File: config.mk
export PLATFORM = asap7
export DESIGN_NAME = dtcm_arbiter_flat
export DESIGN_NICKNAME = d
export VERILOG_FILES = /design/src/rtl/dtcm_arbiter_if.sv /design/src/rtl/dtcm_arbiter.sv /design/src/flat_wrapper.sv
export SDC_FILE = /design/constraint.sdc
export NUM_CORES = 1
export LEC_CHECK = 0
export BUFFER_PORTS_ARGS = -buffer_cell BUFx2_ASAP7_75t_R
export CORE_MARGIN = 1.5
export CORE_UTILIZATION = 30
export CORNER = WC
export CTS_BUF_LIST = BUFx8_ASAP7_75t_R
export CTS_CLUSTER_DIAMETER = 10
export DETAILED_ROUTE_END_ITERATION = 6
export PLACE_DENSITY = 0.77
export SLEW_MARGIN = 20
export SYNTH_ARGS = -nofsm -noshare
export SYNTH_HDL_FRONTEND = slang
export SYNTH_SLANG_ARGS = --single-unit
File: constraint.sdc
# times in ps, capacitances in fF
create_clock -name clk -period 520 [get_ports clk]
set_input_delay 130 -clock clk [delete_from_list [all_inputs] [get_ports clk]]
set_output_delay 130 -clock clk [all_outputs]
set_load 2 [all_outputs]
File: src/rtl/dtcm_arbiter_if.sv
// ----------------------------------------------------------------------------
// dtcm_arbiter_if
// Bundles the signals between the data-TCM arbiter, its two requesters (CPU
// load/store port and host loader/debug port) and the single-port DTCM.
//   cpu_*  : CPU request set (req/we/be/addr/wdata in, gnt/rvalid out)
//   host_* : host request set, plus host_lock to keep host priority
//   rdata  : shared read data returned to both requesters
//   mem_*  : DTCM strobe, write enable, byte enables, address, data
//   starve_cnt : current host wait count, exported for tracing
// The slave modport is the arbiter's view; the master modport is the view of
// the logic surrounding it (requesters plus memory).
// ----------------------------------------------------------------------------
interface dtcm_arbiter_if #(
    parameter int AW = 14
);
    logic          cpu_req;
    logic          cpu_we;
    logic [3:0]    cpu_be;
    logic [AW-1:0] cpu_addr;
    logic [31:0]   cpu_wdata;
    logic          cpu_gnt;
    logic          cpu_rvalid;

    logic          host_req;
    logic          host_we;
    logic [3:0]    host_be;
    logic [AW-1:0] host_addr;
    logic [31:0]   host_wdata;
    logic          host_lock;
    logic          host_gnt;
    logic          host_rvalid;

    logic [31:0]   rdata;

    logic          mem_en;
    logic          mem_we;
    logic [3:0]    mem_be;
    logic [AW-1:0] mem_addr;
    logic [31:0]   mem_wdata;
    logic [31:0]   mem_rdata;

    logic [3:0]    starve_cnt;

    modport slave (
        input  cpu_req, cpu_we, cpu_be, cpu_addr, cpu_wdata,
        output cpu_gnt, cpu_rvalid,
        input  host_req, host_we, host_be, host_addr, host_wdata, host_lock,
        output host_gnt, host_rvalid,
        output rdata,
        output mem_en, mem_we, mem_be, mem_addr, mem_wdata,
        input  mem_rdata,
        output starve_cnt
    );

    modport master (
        output cpu_req, cpu_we, cpu_be, cpu_addr, cpu_wdata,
        input  cpu_gnt, cpu_rvalid,
        output host_req, host_we, host_be, host_addr, host_wdata, host_lock,
        input  host_gnt, host_rvalid,
        input  rdata,
        input  mem_en, mem_we, mem_be, mem_addr, mem_wdata,
        output mem_rdata,
        input  starve_cnt
    );
endinterface

File: src/rtl/dtcm_arbiter.sv
// ----------------------------------------------------------------------------
// dtcm_arbiter
// Shares the single-port data TCM between the CPU load/store port and the
// host port. At most one requester is granted per cycle (grant is
// combinational, the access happens that cycle); read data comes back on the
// shared rdata one cycle later, flagged by the issuer's rvalid.
// CPU has default priority. A starvation counter forces the host in after
// STARVE_LIMIT consecutive waiting cycles, and host_lock lets the host keep
// the memory across a burst once it has been granted.
// Ports:
//   clk   : clock, all state on posedge
//   reset : asynchronous, active-low
//   bus   : dtcm_arbiter_if slave modport (requesters, memory, trace)
// AW must match the AW of the connected interface instance.
// ----------------------------------------------------------------------------
module dtcm_arbiter #(
    parameter int AW           = 14,
    parameter int STARVE_LIMIT = 4
) (
    input  logic           clk,
    input  logic           reset,
    dtcm_arbiter_if.slave  bus
);
    typedef enum logic [1:0] {
        PRI_CPU    = 2'd0,
        FORCE_HOST = 2'd1,
        LOCKED     = 2'd2
    } state_t;

    typedef enum logic [1:0] {
        RD_NONE = 2'd0,
        RD_CPU  = 2'd1,
        RD_HOST = 2'd2
    } owner_t;

    localparam logic [3:0] LIMIT = 4'(STARVE_LIMIT);

    state_t        r_state;
    owner_t        r_rd_owner;
    logic [3:0]    r_starve_cnt;

    logic          w_host_pri;
    logic          w_lock_hold;
    logic          w_cpu_gnt;
    logic          w_host_gnt;
    logic [3:0]    w_cnt_nxt;
    owner_t        w_owner_nxt;

    logic          w_mem_we;
    logic [3:0]    w_mem_be;
    logic [AW-1:0] w_mem_addr;
    logic [31:0]   w_mem_wdata;

    // LOCKED only keeps host priority while host_lock is high; the cycle it
    // drops, arbitration and transitions already behave as PRI_CPU.
    assign w_lock_hold = (r_state == LOCKED) && bus.host_lock;
    assign w_host_pri  = (r_state == FORCE_HOST) || w_lock_hold;

    // Grants are gated by reset so nothing reaches the memory while it is low.
    always_comb begin
        w_cpu_gnt  = 1'b0;
        w_host_gnt = 1'b0;
        if (reset) begin
            if (w_host_pri) begin
                w_host_gnt = bus.host_req;
            end else begin
                w_cpu_gnt  = bus.cpu_req;
                w_host_gnt = bus.host_req & ~bus.cpu_req;
            end
        end
    end

    always_comb begin
        if (!bus.host_req || w_host_gnt) begin
            w_cnt_nxt = 4'd0;
        end else if (r_starve_cnt != 4'hF) begin
            w_cnt_nxt = r_starve_cnt + 4'd1;
        end else begin
            w_cnt_nxt = r_starve_cnt;
        end
    end

    always_comb begin
        w_owner_nxt = RD_NONE;
        if (w_cpu_gnt && !bus.cpu_we) begin
            w_owner_nxt = RD_CPU;
        end else if (w_host_gnt && !bus.host_we) begin
            w_owner_nxt = RD_HOST;
        end
    end

    // Memory port steering: the winner drives everything, idle drives zeros.
    always_comb begin
        w_mem_we    = 1'b0;
        w_mem_be    = 4'd0;
        w_mem_addr  = '0;
        w_mem_wdata = 32'd0;
        if (w_cpu_gnt) begin
            w_mem_we    = bus.cpu_we;
            w_mem_be    = bus.cpu_be;
            w_mem_addr  = bus.cpu_addr;
            w_mem_wdata = bus.cpu_wdata;
        end else if (w_host_gnt) begin
            w_mem_we    = bus.host_we;
            w_mem_be    = bus.host_be;
            w_mem_addr  = bus.host_addr;
            w_mem_wdata = bus.host_wdata;
        end
    end

    always_ff @(posedge clk or negedge reset) begin
        if (!reset) begin
            r_state      <= PRI_CPU;
            r_starve_cnt <= 4'd0;
            r_rd_owner   <= RD_NONE;
        end else begin
            r_starve_cnt <= w_cnt_nxt;
            r_rd_owner   <= w_owner_nxt;
            case (r_state)
                FORCE_HOST: begin
                    if (w_host_gnt) begin
                        r_state <= bus.host_lock ? LOCKED : PRI_CPU;
                    end
                end
                PRI_CPU, LOCKED: begin
                    // A locked host with no request simply keeps its priority.
                    if (w_lock_hold || (w_host_gnt && bus.host_lock)) begin
                        r_state <= LOCKED;
                    end else if (w_cnt_nxt >= LIMIT) begin
                        r_state <= FORCE_HOST;
                    end else begin
                        r_state <= PRI_CPU;
                    end
                end
                default: r_state <= PRI_CPU;
            endcase
        end
    end

    assign bus.cpu_gnt     = w_cpu_gnt;
    assign bus.host_gnt    = w_host_gnt;
    assign bus.cpu_rvalid  = (r_rd_owner == RD_CPU);
    assign bus.host_rvalid = (r_rd_owner == RD_HOST);
    assign bus.rdata       = bus.mem_rdata;
    assign bus.mem_en      = w_cpu_gnt | w_host_gnt;
    assign bus.mem_we      = w_mem_we;
    assign bus.mem_be      = w_mem_be;
    assign bus.mem_addr    = w_mem_addr;
    assign bus.mem_wdata   = w_mem_wdata;
    assign bus.starve_cnt  = r_starve_cnt;

endmodule

File: src/flat_wrapper.sv
// flat-port wrapper written by rule: the top's interface ports become plain ports
module dtcm_arbiter_flat 
#(
    parameter int AW           = 14,
    parameter int STARVE_LIMIT = 4
)
  (clk, reset, bus_cpu_req, bus_cpu_we, bus_cpu_be, bus_cpu_addr, bus_cpu_wdata, bus_cpu_gnt, bus_cpu_rvalid, bus_host_req, bus_host_we, bus_host_be, bus_host_addr, bus_host_wdata, bus_host_lock, bus_host_gnt, bus_host_rvalid, bus_rdata, bus_mem_en, bus_mem_we, bus_mem_be, bus_mem_addr, bus_mem_wdata, bus_mem_rdata, bus_starve_cnt);
  dtcm_arbiter_if #(.AW(AW)) bus_i ();
  input  logic clk;
  input  logic reset;
  input wire logic [$bits(bus_i.cpu_req)-1:0] bus_cpu_req;
  input wire logic [$bits(bus_i.cpu_we)-1:0] bus_cpu_we;
  input wire logic [$bits(bus_i.cpu_be)-1:0] bus_cpu_be;
  input wire logic [$bits(bus_i.cpu_addr)-1:0] bus_cpu_addr;
  input wire logic [$bits(bus_i.cpu_wdata)-1:0] bus_cpu_wdata;
  output wire logic [$bits(bus_i.cpu_gnt)-1:0] bus_cpu_gnt;
  output wire logic [$bits(bus_i.cpu_rvalid)-1:0] bus_cpu_rvalid;
  input wire logic [$bits(bus_i.host_req)-1:0] bus_host_req;
  input wire logic [$bits(bus_i.host_we)-1:0] bus_host_we;
  input wire logic [$bits(bus_i.host_be)-1:0] bus_host_be;
  input wire logic [$bits(bus_i.host_addr)-1:0] bus_host_addr;
  input wire logic [$bits(bus_i.host_wdata)-1:0] bus_host_wdata;
  input wire logic [$bits(bus_i.host_lock)-1:0] bus_host_lock;
  output wire logic [$bits(bus_i.host_gnt)-1:0] bus_host_gnt;
  output wire logic [$bits(bus_i.host_rvalid)-1:0] bus_host_rvalid;
  output wire logic [$bits(bus_i.rdata)-1:0] bus_rdata;
  output wire logic [$bits(bus_i.mem_en)-1:0] bus_mem_en;
  output wire logic [$bits(bus_i.mem_we)-1:0] bus_mem_we;
  output wire logic [$bits(bus_i.mem_be)-1:0] bus_mem_be;
  output wire logic [$bits(bus_i.mem_addr)-1:0] bus_mem_addr;
  output wire logic [$bits(bus_i.mem_wdata)-1:0] bus_mem_wdata;
  input wire logic [$bits(bus_i.mem_rdata)-1:0] bus_mem_rdata;
  output wire logic [$bits(bus_i.starve_cnt)-1:0] bus_starve_cnt;
  assign bus_i.cpu_req = bus_cpu_req;
  assign bus_i.cpu_we = bus_cpu_we;
  assign bus_i.cpu_be = bus_cpu_be;
  assign bus_i.cpu_addr = bus_cpu_addr;
  assign bus_i.cpu_wdata = bus_cpu_wdata;
  assign bus_cpu_gnt = bus_i.cpu_gnt;
  assign bus_cpu_rvalid = bus_i.cpu_rvalid;
  assign bus_i.host_req = bus_host_req;
  assign bus_i.host_we = bus_host_we;
  assign bus_i.host_be = bus_host_be;
  assign bus_i.host_addr = bus_host_addr;
  assign bus_i.host_wdata = bus_host_wdata;
  assign bus_i.host_lock = bus_host_lock;
  assign bus_host_gnt = bus_i.host_gnt;
  assign bus_host_rvalid = bus_i.host_rvalid;
  assign bus_rdata = bus_i.rdata;
  assign bus_mem_en = bus_i.mem_en;
  assign bus_mem_we = bus_i.mem_we;
  assign bus_mem_be = bus_i.mem_be;
  assign bus_mem_addr = bus_i.mem_addr;
  assign bus_mem_wdata = bus_i.mem_wdata;
  assign bus_i.mem_rdata = bus_mem_rdata;
  assign bus_starve_cnt = bus_i.starve_cnt;
  dtcm_arbiter #(.AW(AW), .STARVE_LIMIT(STARVE_LIMIT)) u_core (.clk(clk), .reset(reset), .bus(bus_i));
endmodule
==> flow_metrics.py, run 1 <==
metrics = {
    "outcome": {
        "status": "complete, but fails checks",
        "violations": "negative setup slack",
    },
    "worst_setup_path": {
        "max_stage_delay_ps": 99,
        "critPathArrivalTime_ps": 399,
        "crit_chain": "INVx1 > OA211x2 > BUFx12f > AO32x1 > BUFx3",
        "cpMaxStageDelayCell": "DFFASRHQNx1",
        "critPathCaptureType": "output port",
        "critPathKind": "flip-flop to output port",
        "r2r_cells": 4,
        "worstPathRequired_ps": 390,
        "worstPathMaxFanout": 30,
        "critPathLaunchType": "flip-flop",
    },
    "logic_synthesis": {
        "synth_warnings": 1,
        "ys_ff_latch": 8,
        "synthesis.area_sq_um": 20.1,
        "synth_top_area_frac": 0.315,
        "avgSynthCellArea_sq_um": 0.0986,
        "synth.largest_area_cell": "BUFx2",
        "syn_inst": 204,
        "yosysUniqueCellTypes": 19,
        "synthTopCellsByArea": "BUFx2, AO32x1, DFFASRHQNx1",
        "yosysSeqAreaShare": 0.151,
    },
    "cells_and_area": {
        "layout_commonest_cell": "BUFx2",
        "drive_above_1_share": 0.670,
        "fill_cells": 351,
        "num_antenna_cells": 0,
        "synthToLayoutAreaGrowth_pct": 46.0,
        "final_cell_mix": "BUFx2, BUFx3, AO32x1, INVx1",
        "layoutNonFillerInstCount": 349,
        "nets": 432,
    },
    "placed_design": {
        "dp_hpwl_um": 664,
        "dp.cells": 343,
        "place.gp.congestion": 0.573,
        "port_buffers": 166,
    },
    "clock_tree": {
        "clk-insertion-delay-late_ps": 58,
        "htree_num_levels": 1,
        "tritoncts": "built",
        "cts-root-buf": "BUFx8",
        "cts_hold_buffers": 0,
        "cts_made_buffers": 3,
        "clkSinkCount": 8,
        "cts_buffer_depth": 2,
        "cts.clk_slew.worst_paths_ps": 15,
    },
    "detailed_routing": {
        "firstDrtPassIters": 4,
        "routed_wirelength_um": 790,
        "wl_m3_um": 286,
        "wl_per_cell_um": 2.26,
        "num_vias": 2350,
        "m2_length_um": 231,
        "drtAntennaViolNets": 0,
        "drt_iter0_drc": 57,
        "dr_wl_m4_um": 169,
        "drc_errors": 0,
        "vias_per_cell": 6.73,
    },
    "global_routing": {
        "grt_pass1_vias": 2249,
        "grt_pass1_wl_um": 1140,
        "grtUsageTotal": 0.0703,
        "grt_overflow": 0,
        "grt_max_degree": 32,
    },
    "floorplanning": {
        "rows": 29,
        "die_y_um": 11.2,
        "die-width_um": 11.2,
        "ios": 231,
        "core_sq_um": 63.8,
        "fp.dieArea_sq_um": 125,
        "start_util": 0.315,
    },
    "sta": {
        "skew_ps": 1.22,
        "report.final.slew_viol_count": 0,
        "hold_violations": 0,
        "whs_ps": 98.3,
        "period_share": 1.02,
        "rsz0062_at_grt": "yes",
        "setup_viol": 33,
        "fmax_ghz": 1.89,
        "worstMarginPinSlew_ps": 92.0,
        "tns_ps": -179,
        "relSlewSlack": 0.713,
        "period_minus_slack_ps": 529,
        "worst_slack_ps": -8.65,
    },
    "job": {
        "cap_violations": 0,
    },
    "power_and_ir_drop": {
        "power.total_mw": 0.103,
        "pwr_density_cell_nw_per_um2": 3510,
        "irDropWorstVdd_uv": 1030,
        "leakage_nw": 406,
    },
    "hold_path": {
        "hp-class": "input port to async pin",
    },
}
-- worst max-delay path, delay by kind of cell, from the launching register on --
| family | cells | cell delay, ps |
|---|---|---|
| AO/OA/AOI/OAI | 2 | 128 |
| buffers and inverters | 3 | 103 |
| flip-flops | 1 | 99 |
-- logic make-up (layout without fill, tap and decap cells) --
family,Yosys count,in the layout,share of synthesized area
DFF,8,8,0.151
and+or+nand+nor,19,19,0.0833
AOI/OAI and AO/OA,63,63,0.362
buffers and inverters,113,193,0.402
other,1,8,0.00217
-- state kept, by name, indices dropped and copies added, names as in the netlist --
| register | count |
|---|---|
| u_core.bus.starve_cnt | 4 |
| u_core.r_rd_owner | 2 |
| u_core.r_state | 2 |
-- worst paths after layout --
check / startpoint / to / slack (ps)
max: u_core.r_state[1] / bus_mem_wdata[20] / -9
min: reset / u_core.bus.starve_cnt[0] / 98
max reg2reg: u_core.r_state[1] / u_core.r_state[0] / 164
min reg2reg: u_core.r_state[0] / u_core.r_state[0] / 122
max in group asynchronous: reset / u_core.bus.starve_cnt[3] / 405
min in group clk: bus_cpu_we / u_core.r_rd_owner[0] / 101
-- per-stage QoR --
stage	setup slack, ps	instance area, sq um	util
after floorplan	10.7	20.4	-
after global placement	-4.34	27.6	0.433
after detailed placement	-11.1	27.6	0.433
after CTS	-13.6	28.8	0.451
after global routing	-23.6	29.4	0.460
final	-8.65	29.4	0.460
-- report_power, final --
part           total [mW]  internal [mW]  leakage (nW)  switching, mW
sequential         0.0140         0.0124          15.7        0.00159
clock              0.0201         0.0152          9.90        0.00485
combinational      0.0690         0.0378           381         0.0308
total               0.103         0.0654           406         0.0373
-- final cells by class --
cell class              count  area (sq um)  share of cell area
clock buffers               3         0.525              0.0179
inverters                  12         0.525              0.0179
multi-input cells          82          8.95               0.305
flip-flops and latches      8          3.03               0.103
well taps                  58          1.69              0.0576
tie cells                   8         0.350              0.0119
repair buffers            178          14.3               0.487
-- Yosys cell counts (all sizes together) --
library cell	instances
OR3	2
OR2	2
NOR2	5
AO21	2
OA21	4
AO32	51
BUF	101
INV	12
NAND2	2
OA211	3
AOI21	1
AO33	1
AO22	1
DFFASRHQN	8
AND4	1
AND3	3
TIEHI	1
AND2	4
-- what timing repair did --
item,4_1_cts,5_1_grt
setup buffers,1,1
pin swaps,14,1
cloned,0,1
endpoints found under the setup margin,52,52
resized for setup,31,29
-- layer usage --
metal / track usage / part of all wire / vias to the layer above
M1: - / - / 843
M2: 0.123 / 0.29 / 1100
M3: 0.115 / 0.36 / 259
M4: 0.0671 / 0.21 / 124
M5: 0.0430 / 0.12 / 24
M6: 0.00665 / 0.0076 / 0
M7: 0 / 0 / -
Note: power is estimated with default switching activity, not from simulation.
==> inputs of run 2 (changes only) <==
==> constraint.sdc (replaced) <==
# times in ps, capacitances in fF
create_clock -name clk -period 630 [get_ports clk]
set_input_delay 157.5 -clock clk [delete_from_list [all_inputs] [get_ports clk]]
set_output_delay 157.5 -clock clk [all_outputs]
set_load 2 [all_outputs]
==> flow_metrics.py, run 2 (synthesis results as in run 1) <==
metrics = {
    "power_and_ir_drop": {
        "pwr_density_cell_nw_per_um2": 2830,
        "p_int_mw": 0.0485,
        "leakage_nw": 340,
        "seq_power_share": 0.152,
        "power_switching_mw": 0.0299,
        "p_clk_frac": 0.209,
        "combPwrFrac": 0.638,
        "irDropWorstVdd_uv": 899,
        "power.total_mw": 0.0786,
        "switching_share": 0.380,
    },
    "worst_setup_path": {
        "critPathCaptureType": "output port",
        "critPathKind": "flip-flop to output port",
        "max_stage_delay_ps": 110,
        "critPathLaunchType": "flip-flop",
        "crit_chain": "INVx1 > OR3x1 > AOI21x1 > BUFx2 > AO32x1 > BUFx2",
        "critPathArrivalTime_ps": 447,
        "worstPathMaxFanout": 22,
        "worstPathRequired_ps": 473,
        "path_buf_inv": 3,
        "crit_path_frequent_cell": "BUFx2",
        "cpMaxStageDelayCell": "DFFASRHQNx1",
        "cp_top_family": "buffers and inverters",
    },
    "cells_and_area": {
        "nets": 427,
        "num_antenna_cells": 0,
        "largest_reg_flops": 4,
        "drive_above_1_share": 0.664,
        "final_core_util": 0.435,
        "synthToLayoutAreaGrowth_pct": 37.9,
        "fill_cells": 345,
        "layout_commonest_cell": "BUFx2",
        "final_cell_mix": "BUFx2, AO32x1, INVx1, DFFASRHQNx1, TIEHIx1",
        "layoutNonFillerInstCount": 344,
    },
    "placed_design": {
        "port_buffers": 166,
        "dp_hpwl_um": 656,
        "place.gp.congestion": 0.572,
        "pre_cts_ws_ps": 36.6,
        "dp.cells": 341,
    },
    "floorplanning": {
        "ios": 231,
        "fp.dieArea_sq_um": 125,
        "start_util": 0.315,
        "rows": 29,
        "core_sq_um": 63.8,
        "die-width_um": 11.2,
        "die_y_um": 11.2,
    },
    "detailed_routing": {
        "num_vias": 2387,
        "wl_per_cell_um": 2.26,
        "vias_per_cell": 6.94,
        "firstDrtPassIters": 5,
        "drc_errors": 0,
        "routed_wirelength_um": 777,
        "drt_iter0_drc": 95,
        "drtAntennaViolNets": 0,
    },
    "global_routing": {
        "grt_overflow": 0,
        "grtUsageTotal": 0.0679,
        "grt_max_degree": 33,
        "grt_pass1_vias": 2229,
        "grt_pass1_wl_um": 1100,
    },
    "clock_tree": {
        "htree_num_levels": 1,
        "cts_made_buffers": 3,
        "cts_hold_buffers": 0,
        "cts-root-buf": "BUFx8",
        "tritoncts": "built",
        "cts_buffer_depth": 2,
        "clkSinkCount": 8,
        "cts_resized": 0,
        "postCtsSetupRepairBufs": 0,
        "clk-insertion-delay-late_ps": 58,
        "cts.clk_slew.worst_paths_ps": 15,
    },
    "sta": {
        "worstMarginPinSlew_ps": 101,
        "hold_violations": 0,
        "relSlewSlack": 0.684,
        "report.final.slew_viol_count": 0,
        "period_minus_slack_ps": 605,
        "tns_ps": 0,
        "setup_viol": 0,
        "skew_ps": 0.893,
        "fmax_ghz": 1.65,
        "worst_slack_ps": 25.0,
        "rsz0062_at_grt": "no",
        "period_share": 0.960,
    },
    "job": {
        "cap_violations": 0,
    },
    "outcome": {
        "status": "finished, final reports clean",
    },
    "hold_path": {
        "hp-class": "flip-flop to flip-flop",
    },
}
run 2: path summary, 6_finish.rpt:
kind                       slack [ps]  cells after the start               from                  endpoint
max                                25                      6  u_core.r_state[0]         bus_mem_wdata[20]
min in group asynchronous         136                      2              reset  u_core.bus.starve_cnt[3]
max in group asynchronous         474                      2              reset         u_core.r_state[0]
max reg2reg                       227                      5  u_core.r_state[0]         u_core.r_state[0]
min reg2reg                       128                      2  u_core.r_state[0]         u_core.r_state[1]
min                               128                      2  u_core.r_state[0]         u_core.r_state[1]
run 2: layout make-up:
| cell class | instances | area [sq um] | area share |
|---|---|---|---|
| sequential | 8 | 3.03 | 0.109 |
| timing repair buffer | 173 | 12.7 | 0.457 |
| tap | 58 | 1.69 | 0.0610 |
| tie | 8 | 0.350 | 0.0126 |
| multi-input combinational | 82 | 8.95 | 0.323 |
| inverter | 12 | 0.525 | 0.0189 |
| clock buffer | 3 | 0.525 | 0.0189 |
run 2: worst min-delay path: stages (launching register included):
cell         delay [ps]
DFFASRHQNx1         110
NOR2x1               25
NOR2x1               13
run 2: metrics by stage:
step	hold slack (ps)	cell area, sq um
2_1_floorplan	118	20.4
3_3_place_gp	126	27.2
3_5_place_dp	126	27.2
4_1_cts	127	27.7
5_1_grt	131	27.7
6_report	128	27.7
run 2: power by group through the flow:
stage | Combinational (mW) | Sequential [mW] | Clock, mW
after floorplan | 0.0427 | 0.0118 | 0
after global placement | 0.0498 | 0.0121 | 0
after detailed placement | 0.0503 | 0.0121 | 0
after CTS | 0.0505 | 0.0120 | 0.0167
after global routing | 0.0525 | 0.0121 | 0.0171
final | 0.0502 | 0.0120 | 0.0165
run 2: per-layer routing:
layer / up-vias / share of wire / routed length (um) / track usage
M1: 833 / - / - / -
M2: 1105 / 0.31 / 237 / 0.129
M3: 299 / 0.34 / 267 / 0.105
M4: 132 / 0.20 / 159 / 0.0565
M5: 18 / 0.14 / 106 / 0.0467
M6: 0 / 0.0077 / 6 / 0.00665
M7: - / 0 / 0 / 0
==> inputs of run 3 (changes only) <==
--- a/config.mk
+++ b/config.mk
@@ -7,12 +7,12 @@
 export LEC_CHECK = 0
 export BUFFER_PORTS_ARGS = -buffer_cell BUFx2_ASAP7_75t_R
 export CORE_MARGIN = 1.5
-export CORE_UTILIZATION = 30
+export CORE_UTILIZATION = 36
 export CORNER = WC
 export CTS_BUF_LIST = BUFx8_ASAP7_75t_R
 export CTS_CLUSTER_DIAMETER = 10
 export DETAILED_ROUTE_END_ITERATION = 6
-export PLACE_DENSITY = 0.77
+export PLACE_DENSITY = 0.9
 export SLEW_MARGIN = 20
 export SYNTH_ARGS = -nofsm -noshare
 export SYNTH_HDL_FRONTEND = slang
==> flow_metrics.py, run 3 (synthesis results as in run 1) <==
metrics = {
    "outcome": {
        "status": "finished, final reports clean",
    },
    "sta": {
        "skew_ps": 1.09,
        "tns_ps": 0,
        "rsz0062_at_grt": "no",
        "relSlewSlack": 0.613,
        "period_share": 0.960,
        "hold_violations": 0,
        "fmax_ghz": 1.65,
        "setup_viol": 0,
        "worstMarginPinSlew_ps": 124,
        "period_minus_slack_ps": 605,
        "report.final.slew_viol_count": 0,
        "worst_slack_ps": 25.3,
    },
    "placed_design": {
        "place.gp.congestion": 0.614,
        "pre_cts_ws_ps": 34.3,
        "dpl_cell_area_sq_um": 27.1,
        "dp_hpwl_um": 652,
        "port_buffers": 166,
        "dp.cells": 337,
    },
    "worst_setup_path": {
        "worstPathMaxFanout": 23,
        "critPathKind": "flip-flop to output port",
        "r2r_start": "u_core.r_state[0]",
        "worstPathRequired_ps": 473,
        "cp-startpoint": "u_core.r_state[0]",
        "critPathLaunchType": "flip-flop",
        "critPathCaptureType": "output port",
        "critPathArrivalTime_ps": 447,
    },
    "global_routing": {
        "grtUsageTotal": 0.0791,
        "grt_pass1_wl_um": 1140,
        "grt_max_degree": 31,
        "grt_overflow": 0,
        "grt_pass1_vias": 2186,
    },
    "detailed_routing": {
        "num_vias": 2291,
        "wl_per_cell_um": 2.26,
        "m2_length_um": 233,
        "drc_errors": 0,
        "wl_m3_um": 292,
        "dr_wl_m4_um": 158,
        "vias_per_cell": 6.74,
        "routed_wirelength_um": 770,
        "drt_iter0_drc": 125,
        "drtAntennaViolNets": 0,
        "firstDrtPassIters": 4,
    },
    "cells_and_area": {
        "num_antenna_cells": 0,
        "layout_commonest_cell": "BUFx2",
        "nets": 427,
        "layoutNonFillerInstCount": 340,
        "fill_cells": 291,
        "final_cell_mix": "BUFx2, AO32x1, INVx1, DFFASRHQNx1, TIEHIx1",
        "drive_above_1_share": 0.664,
        "largest_reg_flops": 4,
        "synthToLayoutAreaGrowth_pct": 37.2,
        "fin_area_sq_um": 27.6,
    },
    "job": {
        "cap_violations": 0,
    },
    "power_and_ir_drop": {
        "leakage_nw": 338,
        "switching_share": 0.383,
        "seq_power_share": 0.152,
        "p_int_mw": 0.0483,
        "combPwrFrac": 0.633,
        "pwr_density_cell_nw_per_um2": 2860,
        "p_clk_frac": 0.215,
        "irDropWorstVdd_uv": 890,
        "power_switching_mw": 0.0302,
    },
    "clock_tree": {
        "htree_num_levels": 1,
        "cts_made_buffers": 3,
        "cts_hold_buffers": 0,
        "cts_buffer_depth": 2,
        "clkSinkCount": 8,
        "postCtsSetupRepairBufs": 0,
        "cts_resized": 0,
        "clk-insertion-delay-late_ps": 58,
        "cts.clk_slew.worst_paths_ps": 15,
        "tritoncts": "built",
        "cts-root-buf": "BUFx8",
    },
    "floorplanning": {
        "start_util": 0.370,
        "die_y_um": 10.5,
        "ios": 231,
        "fp.dieArea_sq_um": 110,
        "core_sq_um": 54.3,
        "die-width_um": 10.5,
        "rows": 27,
    },
    "hold_path": {
        "hp-class": "input port to async pin",
    },
}
==> run 3: changes by cell type in the layout (fill, tap and decap cells not counted) <==
cell	before	now
BUFx2	169	171
BUFx3	4	2
==> run 3: final timing paths <==
path	end	slack, ps	cells past startpoint
worst max-delay path	bus_mem_wdata[8]	25	6
min in group clk	u_core.r_state[1]	124	2
worst min register to register	u_core.r_state[1]	124	2
worst max register to register	u_core.r_state[0]	219	5
worst min-delay path	u_core.bus.starve_cnt[1]	95	1
max in group asynchronous	u_core.r_rd_owner[0]	467	2
==> run 3: power by group through the flow <==
stage | clock [mW] | sequential [mW] | combinational (mW)
after CTS | 0.0170 | 0.0120 | 0.0502
after floorplan | 0 | 0.0118 | 0.0427
final | 0.0169 | 0.0120 | 0.0499
after global placement | 0 | 0.0121 | 0.0494
after global routing | 0.0177 | 0.0121 | 0.0523
after detailed placement | 0 | 0.0121 | 0.0500
==> run 3: cell type report <==
type	instances	area, sq um	share of cell area
sequential	8	3.03	0.110
multi-input combinational	82	8.95	0.324
inverter	12	0.525	0.0190
timing repair buffer	173	12.6	0.458
clock buffer	3	0.525	0.0190
tap	54	1.57	0.0571
tie	8	0.350	0.0127
==> run 3: layer usage <==
layer	vias to the layer above	share of wire	GRT usage
M1	833	-	-
M2	1060	0.30	0.145
M3	258	0.38	0.136
M4	124	0.21	0.0679
M5	16	0.11	0.0400
M6	0	0.0052	0.00635
M7	-	0	0
==> run 3: metrics by stage <==
step | total power [mW] | util | hold WS [ps]
final | 0.0788 | 0.508 | 94.7
after global routing | 0.0821 | 0.508 | 95.4
after CTS | 0.0792 | 0.508 | 95.2
after detailed placement | 0.0621 | 0.498 | 124
after global placement | 0.0614 | 0.498 | 123
after floorplan | 0.0545 | - | 118
==> run 3: worst max-delay path: stages, from the launching register on <==
cell and delay, ps:
DFFASRHQNx1 109, INVx1 28, OR3x1 58, AOI21x1 25, BUFx2 70, AO32x1 60
BUFx2 36
